$ cat src/rtl/lsu_axi_gen.sv
// Load/store unit bridging EXU requests onto an AXI4-Lite data port, one access outstanding.
// Loads are aligned and extended, stores are lane-shifted, and errors come back as a tagged response.
module lsu_axi_gen #(
  parameter int DATA_LEN = 64,
  localparam int STRB_W = DATA_LEN / 8,
  localparam int OFF_W  = $clog2(STRB_W)
) (
  input  logic                clk,
  input  logic                rst_n,
  input  logic                req_valid,
  output logic                req_ready,
  input  logic                req_is_store,
  input  logic [1:0]          req_size,
  input  logic                req_unsigned,
  input  logic [DATA_LEN-1:0] req_addr,
  input  logic [DATA_LEN-1:0] req_wdata,
  output logic                resp_valid,
  input  logic                resp_ready,
  output logic [DATA_LEN-1:0] resp_rdata,
  output logic                resp_wen,
  output logic [1:0]          resp_err,
  output logic                awvalid,
  input  logic                awready,
  output logic [DATA_LEN-1:0] awaddr,
  output logic                wvalid,
  input  logic                wready,
  output logic [DATA_LEN-1:0] wdata,
  output logic [STRB_W-1:0]   wstrb,
  input  logic                bvalid,
  output logic                bready,
  input  logic [1:0]          bresp,
  output logic                arvalid,
  input  logic                arready,
  output logic [DATA_LEN-1:0] araddr,
  input  logic                rvalid,
  output logic                rready,
  input  logic [DATA_LEN-1:0] rdata,
  input  logic [1:0]          rresp
);

  typedef enum logic [2:0] {IDLE, RD_AR, RD_R, WR_AW_W, WR_B, RESP} state_t;

  state_t                state, state_next;
  logic                  aw_done, w_done, aw_done_next, w_done_next;
  logic                  accept, misaligned;
  logic [1:0]            size_q;
  logic                  unsigned_q;
  logic [DATA_LEN-1:0]   addr_q;
  logic [OFF_W-1:0]      req_off;
  logic [3:0]            req_bytes;
  logic [STRB_W-1:0]     lane_mask, st_wstrb;
  logic [DATA_LEN-1:0]   st_wdata;
  logic [DATA_LEN-1:0]   rd_sh, keep, load_ext;
  logic [6:0]            nbits;
  logic                  sign;

  assign accept = req_valid & req_ready;
  assign awaddr = addr_q;
  assign araddr = addr_q;

  always_comb begin
    misaligned = 1'b0;
    case (req_size)
      2'd1:    misaligned = req_addr[0];
      2'd2:    misaligned = |req_addr[1:0];
      2'd3:    misaligned = (DATA_LEN == 32) || (|req_addr[2:0]);
      default: misaligned = 1'b0;
    endcase
  end

  always_comb begin
    req_off   = req_addr[OFF_W-1:0];
    req_bytes = 4'd1 << req_size;
    lane_mask = (STRB_W'(1) << req_bytes) - STRB_W'(1);
    st_wstrb  = lane_mask << req_off;
    st_wdata  = req_wdata << {req_off, 3'b000};
  end

  // keep marks the surviving low bits; its top bit selects the sign position
  always_comb begin
    rd_sh = rdata >> {addr_q[OFF_W-1:0], 3'b000};
    nbits = 7'd8 << size_q;
    if (int'(nbits) > DATA_LEN) nbits = 7'(DATA_LEN);
    keep     = (DATA_LEN'(1) << nbits) - DATA_LEN'(1);
    sign     = |(rd_sh & keep & ~(keep >> 1));
    load_ext = (rd_sh & keep) | ((sign && !unsigned_q) ? ~keep : '0);
  end

  always_comb begin
    state_next   = state;
    aw_done_next = aw_done;
    w_done_next  = w_done;
    case (state)
      IDLE: begin
        aw_done_next = 1'b0;
        w_done_next  = 1'b0;
        if (accept) begin
          if (misaligned)        state_next = RESP;
          else if (req_is_store) state_next = WR_AW_W;
          else                   state_next = RD_AR;
        end
      end
      RD_AR:   if (arready) state_next = RD_R;
      RD_R:    if (rvalid)  state_next = RESP;
      WR_AW_W: begin
        aw_done_next = aw_done | (awvalid & awready);
        w_done_next  = w_done  | (wvalid & wready);
        if (aw_done_next && w_done_next) state_next = WR_B;
      end
      WR_B:    if (bvalid)     state_next = RESP;
      RESP:    if (resp_ready) state_next = IDLE;
      default: state_next = IDLE;
    endcase
  end

  always_ff @(posedge clk or negedge rst_n) begin
    if (!rst_n) begin
      state   <= IDLE;
      aw_done <= 1'b0;
      w_done  <= 1'b0;
    end else begin
      state   <= state_next;
      aw_done <= aw_done_next;
      w_done  <= w_done_next;
    end
  end

  // handshake outputs are flops decoded from the next state
  always_ff @(posedge clk or negedge rst_n) begin
    if (!rst_n) begin
      req_ready  <= 1'b1;
      arvalid    <= 1'b0;
      rready     <= 1'b0;
      awvalid    <= 1'b0;
      wvalid     <= 1'b0;
      bready     <= 1'b0;
      resp_valid <= 1'b0;
      resp_wen   <= 1'b0;
    end else begin
      req_ready  <= (state_next == IDLE);
      arvalid    <= (state_next == RD_AR);
      rready     <= (state_next == RD_R);
      awvalid    <= (state_next == WR_AW_W) && !aw_done_next;
      wvalid     <= (state_next == WR_AW_W) && !w_done_next;
      bready     <= (state_next == WR_B);
      resp_valid <= (state_next == RESP);
      resp_wen   <= (state == RD_R) && rvalid && (rresp == 2'd0);
    end
  end

  always_ff @(posedge clk or negedge rst_n) begin
    if (!rst_n) begin
      size_q     <= 2'd0;
      unsigned_q <= 1'b0;
      addr_q     <= '0;
      wdata      <= '0;
      wstrb      <= '0;
      resp_err   <= 2'd0;
      resp_rdata <= '0;
    end else begin
      if (accept) begin
        size_q     <= req_size;
        unsigned_q <= req_unsigned;
        addr_q     <= req_addr;
        wdata      <= st_wdata;
        wstrb      <= st_wstrb;
        resp_err   <= misaligned ? 2'd1 : 2'd0;
        resp_rdata <= '0;
      end
      if (state == RD_R && rvalid) begin
        resp_err   <= (rresp != 2'd0) ? 2'd2 : 2'd0;
        resp_rdata <= (rresp != 2'd0) ? '0 : load_ext;
      end
      if (state == WR_B && bvalid) resp_err <= (bresp != 2'd0) ? 2'd2 : 2'd0;
      if (state == RESP && resp_ready) begin
        resp_err   <= 2'd0;
        resp_rdata <= '0;
      end
    end
  end

endmodule

$ cat config.mk
export PLATFORM = ihp-sg13g2
export DESIGN_NAME = lsu_axi_gen
export DESIGN_NICKNAME = d
export VERILOG_FILES = /design/src/rtl/lsu_axi_gen.sv
export SDC_FILE = /design/constraint.sdc
export NUM_CORES = 1
export LEC_CHECK = 0
export BUFFER_PORTS_ARGS = -buffer_cell sg13g2_buf_2
export CORE_UTILIZATION = 40
export DETAILED_ROUTE_END_ITERATION = 8
export PLACE_DENSITY = 0.66
export SYNTH_ARGS = -nofsm -noshare
export SYNTH_HDL_FRONTEND = slang
export SYNTH_SLANG_ARGS = --single-unit
$ cat constraint.sdc
create_clock -name clk -period 1.7 [get_ports clk]
set_clock_uncertainty 0.1 [all_clocks]
set_input_delay 0.17 -clock clk [delete_from_list [all_inputs] [get_ports clk]]
set_output_delay 0.17 -clock clk [all_outputs]
set_load 0.01 [all_outputs]
==> flow_metrics.py, run 1 <==
metrics = {
    "setup_path": {
        "path_delay_family": "multiplexers",
        "cp_max_fo": 8,
        "r2r_cells": 8,
        "timing.rr.end": "resp_rdata[62]",
        "cp.arrival_ps": 1690,
        "cp-start-kind": "flip-flop",
        "cpMaxStageDelayCell": "dfrbpq_1",
        "crit_cells": 8,
        "cp_cell_sequence": "mux2_2, mux4_1, and4_1, a221oi_1, buf_4, buf_8, buf_1, nand2_1",
        "path_buf_inv": 3,
        "reg2reg_from": "araddr[1]",
        "critical_path_required_ps": 1780,
        "r2r_setup_slack_ps": 80,
        "critical_path_class": "reg2reg",
        "end_kind": "flip-flop",
        "cp_slowest_stage_delay_ps": 270,
    },
    "hold_path": {
        "min-delay-start": "req_size[1]",
        "holdCritPathClass": "in2reg",
        "holdPathEnd": "size_q[1]",
        "min_path_cells": 3,
    },
    "floorplan": {
        "fp.dieW_um": 267,
        "dieArea_sq_mm": 0.0713,
        "std_cell_rows": 61,
        "ios": 483,
        "tap_cells": 0,
        "core_area_sq_mm": 0.0533,
        "start_util_pct": 40.4,
        "die_h_um": 267,
    },
    "sta": {
        "setup_viol": 0,
        "drv_fanout": 0,
        "relSlewSlack_pct": 82.9,
        "layout_min_cycle_time_ps": 1620,
        "finalSetupTns_ps": 0,
        "maxSlewViolCount": 0,
        "finalCritPeriodShare_pct": 95.0,
        "hold_viol_final": 0,
        "rsz0062_at_grt": "no",
        "timing.fmax_mhz": 619,
        "worst_slew_pin_slew_ps": 428,
    },
    "route": {
        "ant_nets": 0,
        "drc": 0,
        "metal2Wirelength_um": 32400,
        "dr.pass1.iters": 4,
        "vias_per_cell": 6.41,
        "routed_wl_um": 64400,
        "dr_wl_metal4_um": 2770,
        "avgRoutedWirePerCell_um": 36.6,
        "wl_metal3_um": 29200,
        "num_vias": 11285,
        "first_iter_violations": 646,
    },
    "synth": {
        "synth.avg_cell_area_sq_um": 19.0,
        "syn_area_sq_mm": 0.0215,
        "synthDistinctLibCells": 36,
        "synthCells": 1135,
        "synth_ff_type": "dfrbpq_1",
        "yosysSeqAreaShare_pct": 49.6,
        "ys_seq_elements": 218,
        "yosysTopAreaCell": "dfrbpq_1",
        "yosysTopAreaCellShare_pct": 49.6,
        "synth_fp_nets": 1344,
        "yosys_warnings": 1,
        "synth_area_leaders": "dfrbpq_1 50%, mux2_1 12%, mux4_1 8.3%",
    },
    "cts": {
        "clk_pin_slew_ps": 30,
        "tritoncts": "built",
        "htreeDepth": 2,
        "clockRootBuffer": "buf_8",
        "cts_max_path_buffers": 3,
        "clk_latency_ps": 300,
        "cts_buffers": 33,
        "cts_setup_buffers": 0,
        "numClockSinks": 218,
    },
    "global_route": {
        "grt_usage_pct": 11.3,
        "grt_overflow": 0,
        "antenna_found_initial": 0,
        "grt_max_degree": 9,
        "grt_pass1_vias": 11499,
        "grt_pass1_wl_um": 92500,
    },
    "run_status": {
        "status": "finished, final reports clean",
    },
    "layout": {
        "drive_above_1_share_pct": 31.9,
        "design_area_sq_mm": 0.0288,
        "fin_nets": 1971,
        "antenna_cells": 0,
        "area_growth_pct": 33.6,
    },
    "run": {
        "maxCapViolCount": 0,
    },
    "place": {
        "portBuffers": 482,
        "globalplace.congestion": 0.637,
        "dp_hpwl_um": 52400,
        "placed_cell_area_sq_mm": 0.0261,
    },
    "power": {
        "vdd_ir_drop_max_uv": 42500,
        "leakagePower_nw": 1770,
        "cellPowerDensity_mw_per_mm2": 760,
    },
}
registers in the layout (all words and copies together) (netlist names):
name	cells
araddr	64
arvalid	1
aw_done	1
awvalid	1
bready	1
req_ready	1
resp_err	2
resp_rdata	64
resp_valid	1
resp_wen	1
rready	1
size_q	2
state	3
unsigned_q	1
w_done	1
wdata	64
wstrb	8
wvalid	1
Yosys cell counts, types with 14 or more instances:
library cell  instances
nand2_1             161
nor2b_1              16
a22oi_1             127
mux4_1               47
buf_2                26
and2_1               20
dfrbpq_1            218
nor3_1               14
nor2_1               17
o21ai_1              71
mux2_1              140
inv_1                44
buf_1               111
a21oi_1              39
metrics by stage:
step	worst slack (ps)	std cells	util, %	total power, mW	hold WS, ps
2_1_floorplan	256	1135	-	14.4	164
3_3_place_gp	122	1654	49.0	17.4	175
3_5_place_dp	83.2	1654	49.0	17.5	176
4_1_cts	76.2	1761	53.9	21.8	0.423
5_1_grt	26.7	1761	53.9	22.7	2.64
6_report	85.0	1761	53.9	21.8	2.18
where the power goes:
| group | switching [mW] | internal, mW | total, mW |
|---|---|---|---|
| logic | 3.78 | 3.66 | 7.45 |
| clock network | 1.47 | 2.68 | 4.15 |
| registers | 0.830 | 9.42 | 10.2 |
| total | 6.08 | 15.8 | 21.8 |
layout make-up:
type	count	area (sq um)
multi-input combinational	719	9250
sequential	218	10700
inverter	45	247
fill	2828	24600
clock buffer	34	1430
timing repair buffer	745	7150
layout by cell type (no fill, tap or decap), drive strengths merged:
cell and n:
a21o 10, a21oi 40, a221oi 4, a22oi 127, and2 20, and3 3
and4 1, buf 706, dfrbpq 218, dlygate4sd3 73, inv 45, mux2 141
mux4 47, nand2 161, nand2b 14, nand3 12, nand3b 2, nand4 2
nor2 19, nor2b 18, nor3 16, nor4 6, o21ai 71, or2 2
or3 3
kinds of logic after synthesis:
kind of cell           share of synthesized area (%)
buffers and inverters                           7.42
flip-flops                                      49.6
multiplexers                                    20.2
AND/OR/NAND/NOR                                 10.8
AO/OA/AOI/OAI                                   12.0
worst register-to-register path: stages (launching register included):
cell	delay (ps)
dfrbpq_1	270
mux2_2	240
mux4_1	230
and4_1	130
a221oi_1	100
buf_4	170
buf_8	100
buf_1	110
nand2_1	60
repair_timing:
action,CTS,global route
hold buffers,73,0
resized for setup,0,1
hold endpoints to repair,80,0
endpoints found under the setup margin,0,2
metal layers:
metal	GRT usage (%)	up-vias	share of wire, %
Metal2	27.6	5412	50
Metal1	-	5503	-
Metal5	0	-	0.0047
Metal3	18.1	368	45
Metal4	0.390	2	4.3
worst max-delay path by stage:
stage / startpoint / endpoint / slack, ps
2_1_floorplan: araddr[1] / resp_rdata[62] / 260
3_3_place_gp: araddr[1] / resp_rdata[62] / 120
3_5_place_dp: araddr[1] / resp_rdata[62] / 80
4_1_cts: araddr[1] / resp_rdata[62] / 80
5_1_grt: araddr[1] / resp_rdata[62] / 30
6_report: araddr[1] / resp_rdata[62] / 80
(Power assumes the default switching activity.)
==> run 2, diff against run 1 <==
--- a/config.mk
+++ b/config.mk
@@ -8,7 +8,8 @@
 export BUFFER_PORTS_ARGS = -buffer_cell sg13g2_buf_2
 export CORE_UTILIZATION = 40
 export DETAILED_ROUTE_END_ITERATION = 8
-export PLACE_DENSITY = 0.66
+export PLACE_DENSITY = 0.75
+export SLEW_MARGIN = 40
 export SYNTH_ARGS = -nofsm -noshare
 export SYNTH_HDL_FRONTEND = slang
 export SYNTH_SLANG_ARGS = --single-unit
==> run 2 against run 1 <==
- register-to-register slack better by 20 ps
- clock power hardly changed
- sequential power hardly changed
- cell count is 0.23% higher
- core utilization is 0.13 points higher
- combinational power is 1% higher
- largest power group unchanged
==> flow_metrics.py, run 2 (synthesis gave the netlist of run 1 again) <==
metrics = {
    "cts": {
        "cts_buffers": 33,
        "clk_latency_ps": 300,
        "cts_max_path_buffers": 3,
        "tritoncts": "built",
        "htreeDepth": 2,
        "clockRootBuffer": "buf_8",
        "cts_setup_buffers": 0,
        "numClockSinks": 218,
        "clk_pin_slew_ps": 30,
    },
    "sta": {
        "timing.fmax_mhz": 626,
        "maxSlewViolCount": 0,
        "rsz0062_at_grt": "no",
        "worst_slew_pin_slew_ps": 516,
        "drv_fanout": 0,
        "layout_setup_ws_ps": 103,
        "relSlewSlack_pct": 79.4,
        "finalCritPeriodShare_pct": 93.9,
        "hold_viol_final": 0,
        "layout_min_cycle_time_ps": 1600,
        "setup_viol": 0,
        "holdWs_ps": 25.7,
        "finalSetupTns_ps": 0,
    },
    "setup_path": {
        "setup.worst_path.start": "araddr[1]",
        "r2r_cells": 7,
        "cp-start-kind": "flip-flop",
        "r2r_setup_slack_ps": 100,
        "cp_max_fo": 7,
        "critical_path_class": "reg2reg",
        "reg2reg_from": "araddr[1]",
        "end_kind": "flip-flop",
        "critical_path_required_ps": 1770,
        "cp.arrival_ps": 1660,
    },
    "route": {
        "dr_wl_metal4_um": 4000,
        "avgRoutedWirePerCell_um": 37.5,
        "vias_per_cell": 6.60,
        "drc": 0,
        "ant_nets": 0,
        "routed_wl_um": 66100,
        "metal2Wirelength_um": 34100,
        "first_iter_violations": 868,
        "num_vias": 11654,
        "dr.pass1.iters": 5,
        "maxUsedRoutingLayer": "Metal5",
        "wl_metal3_um": 28000,
    },
    "floorplan": {
        "core_area_sq_mm": 0.0533,
        "ios": 483,
        "dieArea_sq_mm": 0.0713,
        "die_h_um": 267,
        "start_util_pct": 40.4,
        "fp.dieW_um": 267,
        "tap_cells": 0,
        "std_cell_rows": 61,
    },
    "hold_path": {
        "holdCritPathClass": "in2reg",
        "min_path_cells": 3,
        "min-delay-start": "req_size[1]",
    },
    "global_route": {
        "grt_max_degree": 9,
        "grt_usage_pct": 11.6,
        "antenna_found_initial": 0,
        "grt_overflow": 0,
        "grt_pass1_wl_um": 94700,
        "grt_pass1_vias": 11525,
    },
    "run_status": {
        "status": "finished, final reports clean",
    },
    "place": {
        "globalplace.congestion": 0.646,
        "place_ws_ps": 55.5,
        "portBuffers": 482,
        "dp_hpwl_um": 52900,
        "placed_cells": 1658,
    },
    "layout": {
        "fin_nets": 1975,
        "antenna_cells": 0,
        "area_growth_pct": 33.9,
        "layout_common_cells": "500 x buf_2, 217 x dfrbpq_1, 161 x nand2_1, 161 x buf_1, 140 x mux2_1",
        "drive_above_1_share_pct": 31.9,
        "final_common_cell": "buf_2",
        "stdcell_count": 1765,
    },
    "power": {
        "vdd_ir_drop_max_uv": 15700,
        "leakagePower_nw": 1780,
        "cellPowerDensity_mw_per_mm2": 761,
        "power.total_mw": 21.9,
    },
    "run": {
        "maxCapViolCount": 0,
    },
}
[run 2: changes by cell type in the layout (fill, tap and decap cells not counted)]
| cell | previous run | this run |
|---|---|---|
| buf_8 | 13 | 16 |
| buf_1 | 158 | 161 |
| buf_2 | 501 | 500 |
| dfrbpq_1 | 218 | 217 |
| buf_4 | 5 | 4 |
| dfrbpq_2 | 0 | 1 |
[run 2: per-stage QoR]
stage	instance area (sq um)	utilization [%]
2_1_floorplan	21500	-
3_3_place_gp	26200	49.1
3_5_place_dp	26200	49.1
4_1_cts	28800	54.0
5_1_grt	28800	54.0
6_report	28800	54.0
[run 2: repair_timing]
item | 4_1_cts | 5_1_grt
gates resized for setup | 0 | 4
setup endpoints to repair | 0 | 15
hold endpoints to repair | 80 | 0
hold buffers | 73 | 0
[run 2: metal layers]
| metal | global-route usage (%) | vias to the layer above |
|---|---|---|
| Metal1 | - | 5518 |
| Metal2 | 29.6 | 5601 |
| Metal3 | 17.2 | 527 |
| Metal4 | 0.822 | 8 |
| Metal5 | 0 | - |
[run 2: critical path: stages, from the launching register on]
cell and delay, ps:
dfrbpq_2 230, buf_4 140, buf_1 170, buf_2 150
mux2_1 220, mux4_1 250, a22oi_1 110, nand2_1 90
[run 2: area by class of cell]
cell class | instances | area, sq um
timing repair buffer | 749 | 7210
inverter | 45 | 247
sequential | 218 | 10700
multi-input combinational | 719 | 9250
clock buffer | 34 | 1430
fill | 2813 | 24500
[run 2: power by group]
part | switching (mW) | internal, mW
Sequential | 0.849 | 9.42
Clock | 1.44 | 2.68
Combinational | 3.86 | 3.68
[run 2: final timing paths]
check,to
hold / removal,size_q[1]
hold reg to reg,wdata[51]
min in group asynchronous,size_q[0]
setup reg to reg,resp_rdata[10]
max in group asynchronous,resp_rdata[43]
setup / recovery,resp_rdata[10]
==> run 3, diff against run 2 <==
--- a/config.mk
+++ b/config.mk
@@ -6,9 +6,11 @@
 export NUM_CORES = 1
 export LEC_CHECK = 0
 export BUFFER_PORTS_ARGS = -buffer_cell sg13g2_buf_2
-export CORE_UTILIZATION = 40
+export CELL_PAD_IN_SITES_DETAIL_PLACEMENT = 1
+export CELL_PAD_IN_SITES_GLOBAL_PLACEMENT = 2
+export CORE_UTILIZATION = 33
 export DETAILED_ROUTE_END_ITERATION = 8
-export PLACE_DENSITY = 0.75
+export PLACE_DENSITY = 0.9
 export SLEW_MARGIN = 40
 export SYNTH_ARGS = -nofsm -noshare
 export SYNTH_HDL_FRONTEND = slang
==> run 3 against run 2 <==
- setup slack got worse by 10 ps
- non-clock buffer count decreased by 1
- sequential cell count unchanged
- global-route usage decreased by 0.70 points
- via count decreased by 1.5%
- clock power increased by 3%
- combinational power increased by 2%
- hold slack got worse by 3.7 ps
- core utilization decreased by 9.2 points
- first-iteration DRC count decreased by 21%
- critical path type unchanged
- highest routed layer unchanged
==> flow_metrics.py, run 3 (synthesis gave the netlist of run 1 again) <==
metrics = {
    "layout": {
        "antenna_cells": 0,
        "fin_nets": 1974,
        "area_growth_pct": 34.4,
        "drive_above_1_share_pct": 32.9,
        "layout_common_cells": "515 x buf_2, 217 x dfrbpq_1, 161 x nand2_1, 140 x mux2_1, 138 x buf_1",
        "stdcell_count": 1764,
        "final_common_cell": "buf_2",
    },
    "cts": {
        "htreeDepth": 2,
        "clockRootBuffer": "buf_8",
        "tritoncts": "built",
        "clk_pin_slew_ps": 30,
        "numClockSinks": 218,
        "clk_latency_ps": 300,
        "cts_setup_buffers": 0,
        "cts_max_path_buffers": 3,
        "cts_buffers": 33,
    },
    "floorplan": {
        "core_area_sq_mm": 0.0646,
        "tap_cells": 0,
        "die_h_um": 290,
        "ios": 483,
        "fp.dieW_um": 290,
        "start_util_pct": 33.4,
        "dieArea_sq_mm": 0.0843,
        "std_cell_rows": 67,
    },
    "route": {
        "dr_wl_metal4_um": 2830,
        "routed_wl_um": 73200,
        "first_iter_violations": 685,
        "drc": 0,
        "avgRoutedWirePerCell_um": 41.5,
        "ant_nets": 0,
        "vias_per_cell": 6.51,
        "wl_metal3_um": 30900,
        "metal2Wirelength_um": 39500,
        "num_vias": 11475,
        "dr.pass1.iters": 5,
    },
    "setup_path": {
        "end_kind": "flip-flop",
        "cp_max_fo": 8,
        "cp_slowest_stage_delay_ps": 230,
        "cp_common_cell": "buf_2",
        "cp-start-kind": "flip-flop",
        "cp.arrival_ps": 1690,
        "critical_path_class": "reg2reg",
        "cp_cell_sequence": "buf_2, buf_2, buf_2, buf_2, mux2_1, mux4_1, a22oi_1, nand2_1",
        "critical_path_required_ps": 1780,
        "cpMaxStageDelayCell": "dfrbpq_2",
    },
    "sta": {
        "finalSetupTns_ps": 0,
        "layout_min_cycle_time_ps": 1610,
        "drv_fanout": 0,
        "hold_viol_final": 0,
        "timing.fmax_mhz": 622,
        "worst_slew_pin_slew_ps": 511,
        "relSlewSlack_pct": 79.6,
        "maxSlewViolCount": 0,
        "finalCritPeriodShare_pct": 94.5,
        "setup_viol": 0,
        "rsz0062_at_grt": "no",
    },
    "power": {
        "vdd_ir_drop_max_uv": 11100,
        "cellPowerDensity_mw_per_mm2": 770,
        "leakagePower_nw": 2290,
    },
    "global_route": {
        "grt_pass1_wl_um": 104000,
        "grt_pass1_vias": 12062,
        "grt_overflow": 0,
        "grt_usage_pct": 10.9,
        "grt_max_degree": 9,
        "antenna_found_initial": 0,
    },
    "place": {
        "dp_hpwl_um": 57600,
        "placed_cells": 1653,
        "portBuffers": 482,
        "globalplace.congestion": 0.594,
    },
    "run_status": {
        "status": "finished, final reports clean",
    },
    "run": {
        "maxCapViolCount": 0,
    },
    "hold_path": {
        "holdCritPathClass": "in2reg",
    },
}
## run 3: cell count changes in the layout (fill, tap and decap cells not counted)
cell | before | now
buf_1 | 161 | 138
buf_2 | 500 | 515
buf_4 | 4 | 5
buf_8 | 16 | 18
dlygate4sd3_1 | 73 | 77
## run 3: worst max-delay path: cells and delay by family (launching register included)
family,cells,cell delay [ps]
flip-flops,1,230
AND/OR/NAND/NOR,1,70
buffers and inverters,4,620
AO/OA/AOI/OAI,1,80
multiplexers,2,390
## run 3: through the flow
step / setup slack (ps) / area (sq um) / hold WS, ps / util [%] / power (mW)
3_5_place_dp: 41.3 / 26200 / 179 / 40.6 / 17.8
5_1_grt: 11.8 / 28900 / 14.5 / 44.8 / 23.2
3_3_place_gp: 101 / 26200 / 174 / 40.6 / 17.6
4_1_cts: 45.3 / 28900 / 1.35 / 44.8 / 22.1
6_report: 93.1 / 28900 / 22.1 / 44.8 / 22.3
2_1_floorplan: 256 / 21500 / 164 / - / 14.4
## run 3: metal layers
layer	vias to the layer above	GRT usage (%)	part of all wire, %
Metal1	5509	-	-
Metal2	5651	28.1	54
Metal3	311	16.2	42
Metal4	4	0.432	3.9
Metal5	-	0	0.022
## run 3: cell type report
cell class	count	area, sq um
Timing Repair Buffer	748	7310
Sequential cell	218	10700
Multi-Input combinational cell	719	9250
Fill cell	4332	35600
Clock buffer	34	1430
Inverter	45	247
## run 3: what timing repair did
action | CTS | global route
setup endpoints to repair | 0 | 14
gates resized for setup | 0 | 2
hold endpoints to repair | 84 | 0
hold buffers | 77 | 0
## run 3: power by group
group | switching, mW | total [mW] | internal (mW)
logic | 3.98 | 7.72 | 3.73
clock network | 1.55 | 4.23 | 2.68
registers | 0.914 | 10.3 | 9.42
total | 6.44 | 22.3 | 15.8
## run 3: worst paths after layout
check,startpoint,endpoint,slack [ps],depth (start not counted)
max reg2reg,araddr[1],resp_rdata[12],90,8
min reg2reg,wdata[63],wdata[63],180,2
max,araddr[1],resp_rdata[12],90,8
max in group asynchronous,rst_n,resp_rdata[33],900,4
min in group asynchronous,rst_n,resp_rdata[11],190,2
min,req_addr[0],araddr[0],20,3
